[config.mk]
export PLATFORM = ihp-sg13g2
export DESIGN_NAME = fifo_rr_drain
export DESIGN_NICKNAME = d
export VERILOG_FILES = /design/src/rtl/fifo_drain_pkg.sv /design/src/rtl/fifo_drain_buf.sv /design/src/rtl/fifo_rr_drain.sv
export SDC_FILE = /design/constraint.sdc
export NUM_CORES = 1
export LEC_CHECK = 0
export BUFFER_PORTS_ARGS = -buffer_cell sg13g2_buf_1
export CAP_MARGIN = 20
export CELL_PAD_IN_SITES_DETAIL_PLACEMENT = 1
export CELL_PAD_IN_SITES_GLOBAL_PLACEMENT = 1
export CORE_MARGIN = 20
export CORE_UTILIZATION = 40
export DETAILED_ROUTE_END_ITERATION = 8
export PLACE_DENSITY = 0.84
export RECOVER_POWER = 50
export SLEW_MARGIN = 10
export SYNTH_ARGS = -nofsm -noshare
export SYNTH_HDL_FRONTEND = slang
export SYNTH_HIERARCHICAL = 1
export SYNTH_SLANG_ARGS = --single-unit
export TNS_END_PERCENT = 5
[constraint.sdc]
create_clock -name clk -period 1.6 [get_ports clk]
set_input_delay 0.08 -clock clk [delete_from_list [all_inputs] [get_ports clk]]
set_output_delay 0.08 -clock clk [all_outputs]
set_load 0.02 [all_outputs]
[src/rtl/fifo_drain_pkg.sv]
// Shared types and constants for the round-robin fifo drain block.
package fifo_drain_pkg;

  localparam int DRAIN_DATA_W = 16;
  localparam int DRAIN_CH_W   = 2;
  localparam int BUF_DEPTH    = 2;

  typedef logic [DRAIN_CH_W-1:0] ch_idx_t;

  typedef struct packed {
    logic [DRAIN_DATA_W-1:0] data;
    ch_idx_t                 ch;
  } buf_entry_t;

  // Next round-robin position after idx, wrapping num-1 -> 0.
  function automatic int rr_next(input int idx, input int num);
    return (idx >= num - 1) ? 0 : idx + 1;
  endfunction

endpackage

[src/rtl/fifo_drain_buf.sv]
// Two-entry FIFO-ordered output buffer presenting a valid/ready read side.
module fifo_drain_buf
  import fifo_drain_pkg::*;
#(
  parameter type entry_t = buf_entry_t
) (
  input  logic   clk,
  input  logic   rst,
  input  logic   wr_en,
  input  entry_t wr_entry,
  output logic   rd_valid,
  input  logic   rd_ready,
  output entry_t rd_entry,
  output logic [1:0] occ
);

  entry_t     entry_reg [BUF_DEPTH];
  logic       head_reg;
  logic [1:0] occ_reg;
  logic       tail_idx;
  logic       deq;

  assign deq      = rd_valid & rd_ready;
  // The issue rule keeps a write from ever meeting a full buffer, so the tail
  // is the slot after the head whenever one word is already held.
  assign tail_idx = head_reg ^ occ_reg[0];

  for (genvar gi = 0; gi < BUF_DEPTH; gi++) begin : g_entry
    always_ff @(posedge clk or posedge rst) begin
      if (rst) begin
        entry_reg[gi] <= '0;
      end else if (wr_en && (tail_idx == 1'(gi))) begin
        entry_reg[gi] <= wr_entry;
      end
    end
  end

  always_ff @(posedge clk or posedge rst) begin
    if (rst) begin
      head_reg <= 1'b0;
      occ_reg  <= 2'd0;
    end else begin
      if (deq) begin
        head_reg <= ~head_reg;
      end
      occ_reg <= occ_reg + {1'b0, wr_en} - {1'b0, deq};
    end
  end

  assign rd_valid = (occ_reg != 2'd0);
  assign rd_entry = entry_reg[head_reg];
  assign occ      = occ_reg;

endmodule

[src/rtl/fifo_rr_drain.sv]
// Round-robin drain of NUM_CH registered-read fifos into one tagged valid/ready stream.
// Optional accepted-word counter on o_cnt when FIFO_DRAIN_STATS_EN is defined.
module fifo_rr_drain
  import fifo_drain_pkg::*;
#(
  parameter int NUM_CH = 4,
  parameter int DATA_W = 16,
  parameter int CH_W   = 2,
  parameter int CNT_W  = 32
) (
  input  logic                     clk,
  input  logic                     rst,
  input  logic [NUM_CH-1:0]        ch_empty,
  output logic [NUM_CH-1:0]        ch_pop,
  input  logic [NUM_CH*DATA_W-1:0] ch_data,
  output logic                     o_valid,
  input  logic                     o_ready,
  output logic [DATA_W-1:0]        o_data,
  output logic [CH_W-1:0]          o_ch,
  output logic [CNT_W-1:0]         o_cnt
);

  typedef struct packed {
    logic [DATA_W-1:0] data;
    logic [CH_W-1:0]   ch;
  } entry_t;

  logic [DATA_W-1:0] ch_word [NUM_CH];
  logic [CH_W-1:0]   rr_ptr_reg;
  logic [CH_W-1:0]   grant_idx;
  logic [CH_W-1:0]   inflight_ch_reg;
  logic              inflight_reg;
  logic              grant_found;
  logic              pop_allowed;
  logic              issue;
  logic              deq;
  logic [1:0]        occ;
  logic [2:0]        load;
  entry_t            wr_entry;
  entry_t            rd_entry;

  for (genvar gi = 0; gi < NUM_CH; gi++) begin : g_ch
    assign ch_word[gi] = ch_data[gi*DATA_W +: DATA_W];
    assign ch_pop[gi]  = issue && (grant_idx == CH_W'(gi));
  end

  // Scan from the far end toward rr_ptr so the closest non-empty channel wins.
  always_comb begin
    int            cand;
    logic [CH_W-1:0] cand_idx;
    cand        = 0;
    cand_idx    = '0;
    grant_found = 1'b0;
    grant_idx   = rr_ptr_reg;
    for (int i = NUM_CH - 1; i >= 0; i--) begin
      cand = int'(rr_ptr_reg) + i;
      if (cand >= NUM_CH) begin
        cand = cand - NUM_CH;
      end
      cand_idx = CH_W'(cand);
      if (!ch_empty[cand_idx]) begin
        grant_found = 1'b1;
        grant_idx   = cand_idx;
      end
    end
  end

  // A word already in flight still needs a buffer slot, so it counts as held.
  assign deq         = o_valid & o_ready;
  assign load        = {1'b0, occ} + {2'b00, inflight_reg};
  assign pop_allowed = (load - {2'b00, deq}) < 3'd2;
  assign issue       = grant_found & pop_allowed & ~rst;

  always_ff @(posedge clk or posedge rst) begin
    if (rst) begin
      rr_ptr_reg      <= '0;
      inflight_reg    <= 1'b0;
      inflight_ch_reg <= '0;
    end else begin
      inflight_reg <= issue;
      if (issue) begin
        rr_ptr_reg      <= CH_W'(rr_next(int'(grant_idx), NUM_CH));
        inflight_ch_reg <= grant_idx;
      end
    end
  end

  assign wr_entry = '{data: ch_word[inflight_ch_reg], ch: inflight_ch_reg};

  fifo_drain_buf #(
    .entry_t(entry_t)
  ) u_buf (
    .clk      (clk),
    .rst      (rst),
    .wr_en    (inflight_reg),
    .wr_entry (wr_entry),
    .rd_valid (o_valid),
    .rd_ready (o_ready),
    .rd_entry (rd_entry),
    .occ      (occ)
  );

  assign o_data = rd_entry.data;
  assign o_ch   = rd_entry.ch;

`ifdef FIFO_DRAIN_STATS_EN
  logic [CNT_W-1:0] cnt_reg;

  always_ff @(posedge clk or posedge rst) begin
    if (rst) begin
      cnt_reg <= '0;
    end else if (deq) begin
      cnt_reg <= cnt_reg + 1'b1;
    end
  end

  assign o_cnt = cnt_reg;
`else
  assign o_cnt = '0;
`endif

endmodule

==> flow_summary.json, run 1 <==
{
  "intPower_mw": 3.89,
  "routed_wl_um": 10300,
  "die_x_um": 149,
  "yosys-top-cells-area": "dfrbpq_1, mux2_1, mux4_1, buf_1, mux2_2",
  "synth_compound_area_frac": 0.0377,
  "initial_core_util": 0.411,
  "synth-seq-area-share": 0.457,
  "cts_buffers": 9,
  "min_from": "o_ready",
  "cp.required_ns": 1.52,
  "cp.arrival_ns": 1.36,
  "drive_above_1_share": 0.0693,
  "ir_worst_vdd_mv": 9.56,
  "critical-path-slowest-cell": "dfrbpq_1",
  "yosys-mux-area-fraction": 0.344,
  "p_comb_frac": 0.458,
  "p_leak_nw": 369,
  "gp_congestion": 0.573,
  "max_stage_delay_ns": 0.19,
  "critPathTopFamily": "simple AND/OR/NAND/NOR gates",
  "pwr-share-seq": 0.460,
  "largest_reg_flops": 36,
  "p_switching_mw": 1.56,
  "pwr-share-clk": 0.081,
  "grt_pass1_vias": 2133,
  "wl_per_cell_um": 30.9,
  "path_depth": 8,
  "cp_max_fo": 8,
  "synth.largest_area_cell": "dfrbpq_1",
  "ys_types": 28,
  "finalPower_mw": 5.45,
  "syn_avg_cell_area_um2": 22.2,
  "crit_chain": "buf_1 > or2_2 > nand2_1 > nor2b_1 > nor3_2 > nand2_1 > nor2_1 > buf_1",
  "netlist.area_leader.share": 0.457,
  "area_growth_pct": 17.3,
  "fin_skew_ns": 0.00508,
  "clock_latency_ns": 0.23,
  "fp-row-count": 28,
  "place_area_um2": 5370,
  "clockRootBuffer": "buf_4",
  "worstMarginPinSlew_ns": 0.365,
  "chipHeight_um": 149,
  "htreeDepth": 3,
  "diodes": 0,
  "grt_pass1_wl_um": 15300,
  "synthCells": 213,
  "cts_resized": 0,
  "fin_util": 0.482,
  "vias_per_cell": 5.50,
  "rsz0062_at_grt": "no",
  "synth_xor_area_frac": 0.0123,
  "fin_crit_ns": 1.44,
  "fmax_mhz": 697,
  "maxSlewViolCount": 0,
  "io_buffers": 93,
  "p_per_area_nw_per_um2": 985,
  "endpoint_kind": "output pin",
  "cts_buffer_depth": 2,
  "vias": 1825,
  "synthTopCellsByCount": "mux2_1, dfrbpq_1, buf_1",
  "fp.dieArea_um2": 22100,
  "synthSimpleGateAreaFrac": 0.0550,
  "fin_nets": 401,
  "drcViolationCount": 0,
  "min_period_over_period": 0.897,
  "ant_nets": 0,
  "ys.flop_type": "dfrbpq_1",
  "drt_iter0_drc": 63,
  "worst-path-buf-inv": 2,
  "cts_sinks": 44,
  "final_area_um2": 5540,
  "cts_tree": "built",
  "ys_ff_latch": 44,
  "overflow": 0,
  "status": "completed",
  "core_region_area_um2": 11500,
  "maxCapViolations": 0,
  "drv_fanout": 0,
  "synth_comb_area_leader": "multiplexers",
  "clk_pin_slew_ns": 0.04,
  "grt_max_degree": 9,
  "fillers": 790,
  "worstSetupPathType": "reg -> out",
  "start_kind": "flip-flop",
  "drtPass1Iterations": 4,
  "r2r_start": "inflight_ch_reg[0]$_DFFE_PP0P_",
  "swShare": 0.286,
  "synth_most_common_cell": "mux2_1",
  "min_path_type": "in -> reg",
  "relSlewSlack": 0.854,
  "synthesis.area_um2": 4720,
  "grt_usage": 0.0640,
  "antenna_found_initial": 0,
  "dp_hpwl_um": 8710,
  "setup_tns_ns": 0,
  "nWellTaps": 0,
  "rr_worst_depth": 3,
  "whs_path_depth": 2,
  "setup-violations-final": 0,
  "ys_warn_count": 4,
  "hold_viol": 0,
  "cp-startpoint": "u_buf/occ[0]$_DFF_PP0_",
  "io_pins": 126
}
-- repair_timing --
item / in CTS / in global routing
endpoints found under the setup margin: 0 / 2
setup buffers: 0 / 2
hold buffers: 0 / 0
-- cell usage in the layout (no fill, tap or decap), types with 6 or more instances in the layout --
master,count
inv_1,8
mux4_1,16
buf_4,9
nor2_1,8
mux2_1,46
nor2b_1,6
dfrbpq_1,44
tielo,32
a21oi_1,6
nand2_1,6
buf_1,114
mux2_2,9
o21ai_1,6
-- final cells by class --
type / instances / area, um^2 / area share
Multi-Input combinational cell: 122 / 2120 / 0.383
Timing Repair Buffer: 117 / 855 / 0.154
Sequential cell: 44 / 2160 / 0.389
Inverter: 4 / 21.8 / 0.00393
Clock inverter: 4 / 21.8 / 0.00393
Clock buffer: 9 / 131 / 0.0236
Tie cell: 32 / 232 / 0.0420
-- path summary, 6_finish.rpt --
kind	endpoint	slack [ns]
worst max register to register	u_buf/entry_reg[4]$_DFFE_PP0P_	0.33
min in group asynchronous	inflight_ch_reg[0]$_DFFE_PP0P_	0.19
max in group asynchronous	u_buf/entry_reg[30]$_DFFE_PP0P_	0.89
worst min-delay path	u_buf/occ[1]$_DFF_PP0_	0.1
worst min register to register	u_buf/entry_reg[13]$_DFFE_PP0P_	0.32
worst max-delay path	ch_pop[3]	0.16
-- metal layers --
metal	GRT usage	routed length, um	vias up
Metal4	0	51	0
Metal5	0	0	-
Metal1	-	-	996
Metal2	0.155	5310	821
Metal3	0.107	4910	8
-- kinds of logic after synthesis --
group / count (synthesis)
other cells: 1
flops: 44
simple gates: 30
mux: 71
compound gates: 17
buf+inv: 46
xor+xnor: 4
-- worst reg2reg max path: stages (launching register included) --
cell	delay, ns
dfrbpq_1	0.32
buf_1	0.36
mux4_1	0.35
mux2_1	0.13
-- per-stage QoR --
stage               hold slack [ns]  setup WS (ns)  std cells
global route                  0.112         0.0118        332
CTS                          0.0962         0.0811        330
floorplan                     0.162          0.487        244
detailed placement            0.309          0.344        317
global placement              0.309          0.428        317
finish                       0.0995          0.165        332
-- power groups by stage --
stage          sequential (mW)  combinational, mW  clock, mW
3_3_place_gp              2.52               2.46          0
2_1_floorplan             2.45               2.12          0
6_report                  2.51               2.50      0.444
4_1_cts                   2.52               2.53      0.459
5_1_grt                   2.56               2.70      0.500
3_5_place_dp              2.54               2.51          0
(Power assumes the default switching activity.)
==> inputs of run 2 (changes only) <==
--- a/config.mk
+++ b/config.mk
@@ -9,6 +9,7 @@
 export CAP_MARGIN = 20
 export CELL_PAD_IN_SITES_DETAIL_PLACEMENT = 1
 export CELL_PAD_IN_SITES_GLOBAL_PLACEMENT = 1
+export CORE_ASPECT_RATIO = 1.25
 export CORE_MARGIN = 20
 export CORE_UTILIZATION = 40
 export DETAILED_ROUTE_END_ITERATION = 8
==> run 2 against run 1 <==
Sequential share of layout area rose by 0.064 points. Largest cell class unchanged. Sequential power rose by 2%. Register-to-register slack barely moved. Cell count fell by 1.2%. Combinational power fell by 2%.
==> flow_summary.json, run 2 (same netlist as run 1, synthesis figures left out) <==
{
  "fp.dieArea_um2": 22100,
  "worstSetupPathType": "reg -> out",
  "fin_crit_ns": 1.42,
  "clockRootBuffer": "buf_4",
  "maxSlewViolCount": 0,
  "area_growth_pct": 17.1,
  "dp_hpwl_um": 8920,
  "max_stage_delay_ns": 0.26,
  "rsz0062_at_grt": "no",
  "swShare": 0.286,
  "cts_buffer_depth": 2,
  "drt_iter0_drc": 84,
  "fin_skew_ns": 0.00337,
  "p_switching_mw": 1.56,
  "grt_pass1_wl_um": 15300,
  "r2r-end": "u_buf/entry_reg[29]$_DFFE_PP0P_",
  "setup-violations-final": 0,
  "layout_commonest_cell": "buf_1",
  "core_region_area_um2": 11400,
  "critPathTopFamily": "simple AND/OR/NAND/NOR gates",
  "clk_pin_slew_ns": 0.04,
  "fmax_mhz": 702,
  "globalRoutemetal4Util": 0,
  "drv_fanout": 0,
  "setup_tns_ns": 0,
  "hold_buffers": 0,
  "rrSetupSlack_ns": 0.34,
  "p_leak_nw": 362,
  "cts_tree": "built",
  "ant_nets": 0,
  "gp_congestion": 0.575,
  "chipHeight_um": 161,
  "routed_wl_um": 10500,
  "overflow": 0,
  "wl_per_cell_um": 31.9,
  "cp_max_fo": 8,
  "nWellTaps": 0,
  "min_period_over_period": 0.891,
  "intPower_mw": 3.89,
  "fp-row-count": 31,
  "min_path_type": "in -> async",
  "place_area_um2": 5370,
  "hold_viol": 0,
  "relSlewSlack": 0.871,
  "final_area_um2": 5530,
  "final_cell_mix": "buf_1, mux2_1, dfrbpq_1",
  "maxCapViolations": 0,
  "p_comb_frac": 0.447,
  "use_metal2": 0.173,
  "drcViolationCount": 0,
  "rr_worst_depth": 5,
  "crit_chain": "or2_2 > nand2_1 > nor2b_1 > nor3_2 > buf_2 > nand2_1 > nor2_1 > buf_1",
  "grt_pass1_vias": 2060,
  "grt_max_degree": 9,
  "initial_core_util": 0.416,
  "fin_nets": 397,
  "vias_per_cell": 5.62,
  "pwr-share-seq": 0.470,
  "die_x_um": 137,
  "cp.required_ns": 1.52,
  "drtPass1Iterations": 4,
  "drive_above_1_share": 0.0701,
  "endpoint_kind": "output pin",
  "grt.busiest_layer": "Metal2",
  "largest_reg_flops": 36,
  "vias": 1842,
  "worstMarginPinSlew_ns": 0.324,
  "antenna_found_initial": 0,
  "cts_sinks": 44,
  "io_buffers": 93,
  "crit_top_cell": "nand2_1",
  "cts_buffers": 9,
  "cp.arrival_ns": 1.34,
  "ir_worst_vdd_mv": 4.64,
  "critical-path-slowest-cell": "dfrbpq_1",
  "io_pins": 126,
  "clock_latency_ns": 0.23,
  "diodes": 0,
  "p_per_area_nw_per_um2": 987,
  "worst-path-buf-inv": 2,
  "htreeDepth": 3,
  "pwr-share-clk": 0.083,
  "use_metal3": 0.0940,
  "status": "completed",
  "start_kind": "flip-flop",
  "r2r_start": "u_buf/occ[0]$_DFF_PP0_",
  "grt_usage": 0.0641
}
## run 2: changes by cell type in the layout (fill, tap and decap cells not counted), sizes merged
cell	previous run	this run
buf	126	122
## run 2: final cells by class
type | count | area, um^2
clock buffer | 9 | 131
clock inverter | 4 | 21.8
fill | 767 | 5840
inverter | 4 | 21.8
multi-input combinational | 122 | 2120
sequential | 44 | 2160
tie | 32 | 232
timing repair buffer | 113 | 846
## run 2: repair_timing
action,4_1_cts,5_1_grt
gates resized for setup,0,1
endpoints found under the setup margin,0,3
hold endpoints to repair,0,0
setup buffers,0,1
## run 2: through the flow
step                hold slack (ns)  power (mW)  cells  worst slack (ns)  utilization
global placement              0.308        4.95    314             0.401        0.472
global route                 0.0863        5.73    328            0.0301        0.486
finish                       0.0934        5.46    328             0.175        0.486
CTS                          0.0890        5.50    327            0.0614        0.486
floorplan                     0.162        4.57    244             0.487            -
detailed placement            0.311        5.04    314             0.319        0.472
## run 2: layer usage
metal / wire (um) / part of all wire
Metal2: 6100 / 0.58
Metal4: 91 / 0.0087
Metal5: 0 / 0
Metal3: 4280 / 0.41
## run 2: power by group through the flow
| stage | Clock, mW | Sequential (mW) | Combinational, mW |
|---|---|---|---|
| after floorplan | 0 | 2.45 | 2.12 |
| after global placement | 0 | 2.57 | 2.38 |
| after detailed placement | 0 | 2.59 | 2.45 |
| after CTS | 0.464 | 2.58 | 2.47 |
| after global routing | 0.499 | 2.61 | 2.62 |
| final | 0.452 | 2.57 | 2.44 |
## run 2: worst max-delay path by stage
stage | cells past startpoint | to | slack [ns] | from
6_report | 8 | ch_pop[1] | 0.18 | u_buf/occ[1]$_DFF_PP0_
5_1_grt | 7 | ch_pop[1] | 0.03 | inflight_reg$_DFF_PP0_
4_1_cts | 8 | ch_pop[1] | 0.06 | u_buf/occ[1]$_DFF_PP0_
3_5_place_dp | 8 | ch_pop[1] | 0.32 | u_buf/occ[1]$_DFF_PP0_
3_3_place_gp | 8 | ch_pop[1] | 0.40 | u_buf/occ[1]$_DFF_PP0_
2_1_floorplan | 6 | ch_pop[1] | 0.49 | u_buf/occ[0]$_DFF_PP0_
## run 2: worst register-to-register path, stage delays in order (launching register included)
cell and delay (ns):
dfrbpq_1 0.22, buf_1 0.14, xor2_1 0.15, or2_1 0.16
buf_1 0.24, mux2_2 0.23
==> inputs of run 3 (changes only) <==
==> constraint.sdc (replaced) <==
create_clock -name clk -period 1.8 [get_ports clk]
set_input_delay 0.09 -clock clk [delete_from_list [all_inputs] [get_ports clk]]
set_output_delay 0.09 -clock clk [all_outputs]
set_load 0.02 [all_outputs]
==> run 3 against run 2 <==
First-iteration DRC count down 21%. Final area fell by 0.82%. Setup slack gained 0.086 ns. Register-to-register slack better by 0.21 ns. Hold slack improved by 0.0078 ns. Die area did not move. Routed wire length decreased by 0.52%. Critical path depth is the same. Critical path type unchanged. Largest cell class unchanged.
==> flow_summary.json, run 3 (same netlist as run 1, synthesis figures left out) <==
{
  "grt_pass1_wl_um": 15300,
  "drtPass1Iterations": 4,
  "cts_setup_buffers": 0,
  "io_pins": 126,
  "cts_buffers": 9,
  "maxCapViolations": 0,
  "grt_usage": 0.0642,
  "ir_worst_vdd_mv": 3.56,
  "crit_chain": "or2_2 > nand2_1 > nor2b_1 > nor3_2 > buf_1 > nand2_1 > nor2_1 > buf_1",
  "io_buffers": 93,
  "core_region_area_um2": 11400,
  "min_path_type": "in -> reg",
  "vias_per_cell": 5.57,
  "antenna_found_initial": 0,
  "largest_reg_flops": 36,
  "min_from": "o_ready",
  "endpoint_kind": "output pin",
  "die_x_um": 137,
  "fin_ws_ns": 0.261,
  "worstMarginPinSlew_ns": 0.317,
  "diodes": 0,
  "cts_sinks": 44,
  "worstSetupPathType": "reg -> out",
  "cp_max_fo": 8,
  "r2r_start": "u_buf/head_reg$_DFFE_PP0P_",
  "htreeDepth": 3,
  "fin_nets": 394,
  "metal4_wirelength_um": 73,
  "status": "completed",
  "p_leak_nw": 364,
  "grt_max_degree": 9,
  "grt_pass1_vias": 2036,
  "holdWs_ns": 0.101,
  "clock_latency_ns": 0.23,
  "chipHeight_um": 161,
  "clk_pin_slew_ns": 0.05,
  "metal2Wirelength_um": 6150,
  "rr_worst_depth": 4,
  "relSlewSlack": 0.874,
  "rrSetupSlack_ns": 0.55,
  "cts_tree": "built",
  "fp-row-count": 31,
  "fin_skew_ns": 0.00358,
  "r2r-end": "u_buf/entry_reg[35]$_DFFE_PP0P_",
  "hold_viol": 0,
  "dp_slack_ns": 0.521,
  "ant_nets": 0,
  "fillers": 766,
  "cts_buffer_depth": 2,
  "routed_wl_um": 10400,
  "max_stage_delay_ns": 0.26,
  "hold_end": "u_buf/occ[1]$_DFF_PP0_",
  "cp.required_ns": 1.71,
  "initial_core_util": 0.416,
  "nWellTaps": 0,
  "drt_iter0_drc": 66,
  "final_area_um2": 5480,
  "drv_fanout": 0,
  "setup-violations-final": 0,
  "vias": 1809,
  "p_per_area_nw_per_um2": 878,
  "final_cell_mix": "buf_1, mux2_1, dfrbpq_1",
  "fmax_mhz": 650,
  "layout_commonest_cell": "buf_1",
  "fin_crit_ns": 1.54,
  "gp_congestion": 0.573,
  "critPathTopFamily": "simple AND/OR/NAND/NOR gates",
  "area_growth_pct": 16.1,
  "critical-path-slowest-cell": "dfrbpq_1",
  "cts_resized": 0,
  "hold_buffers": 0,
  "setup_tns_ns": 0,
  "min_period_over_period": 0.855,
  "clockRootBuffer": "buf_4",
  "place_area_um2": 5330,
  "maxSlewViolCount": 0,
  "whs_path_depth": 2,
  "dp_hpwl_um": 8920,
  "start_kind": "flip-flop",
  "worst-path-buf-inv": 2,
  "dr_wl_metal3_um": 4190,
  "wl_per_cell_um": 32.1,
  "drcViolationCount": 0,
  "drive_above_1_share": 0.0646,
  "rsz0062_at_grt": "no",
  "cp.arrival_ns": 1.45,
  "overflow": 0,
  "fp.dieArea_um2": 22100
}
==> run 3: cell types whose count changed in the layout (fill, tap and decap cells not counted) <==
cell,previous run,this run
buf_1,110,109
buf_4,10,9
buf_8,1,0
==> run 3: worst max path at each step <==
stage                 to  slack, ns  cells past startpoint                    from
2_1_floorplan  ch_pop[1]       0.68                      6  u_buf/occ[0]$_DFF_PP0_
3_3_place_gp   ch_pop[1]       0.56                      8  u_buf/occ[1]$_DFF_PP0_
3_5_place_dp   ch_pop[3]       0.52                      8  u_buf/occ[1]$_DFF_PP0_
4_1_cts        ch_pop[3]       0.25                      8  u_buf/occ[1]$_DFF_PP0_
5_1_grt        ch_pop[1]       0.14                      8  u_buf/occ[1]$_DFF_PP0_
6_report       ch_pop[3]       0.26                      8  u_buf/occ[1]$_DFF_PP0_
==> run 3: layer usage <==
layer,GRT usage,vias to the layer above,part of all wire
Metal5,0,-,0
Metal4,0,0,0.0070
Metal3,0.0907,20,0.40
Metal2,0.178,808,0.59
Metal1,-,981,-
==> run 3: layout make-up <==
| class | count | area (um^2) | share of cell area |
|---|---|---|---|
| sequential | 44 | 2160 | 0.393 |
| multi-input combinational | 122 | 2120 | 0.387 |
| timing repair buffer | 110 | 800 | 0.146 |
| tie | 32 | 232 | 0.0424 |
| clock buffer | 9 | 131 | 0.0238 |
| clock inverter | 4 | 21.8 | 0.00397 |
| inverter | 4 | 21.8 | 0.00397 |
==> run 3: metrics by stage <==
step | instances | total power [mW] | utilization
2_1_floorplan | 244 | 4.06 | -
3_3_place_gp | 312 | 4.37 | 0.469
3_5_place_dp | 312 | 4.46 | 0.469
4_1_cts | 325 | 4.86 | 0.482
5_1_grt | 325 | 5.07 | 0.482
6_report | 325 | 4.81 | 0.482
==> run 3: where the power goes <==
group / internal (mW) / switching [mW] / total [mW]
combinational: 1.22 / 0.913 / 2.13
clock: 0.190 / 0.215 / 0.406
sequential: 2.03 / 0.250 / 2.28
==> run 3: worst register-to-register path: stages, from the launching register on <==
cell and delay [ns]:
dfrbpq_1 0.29, xor2_1 0.17, or2_1 0.20, buf_1 0.26
mux2_1 0.21
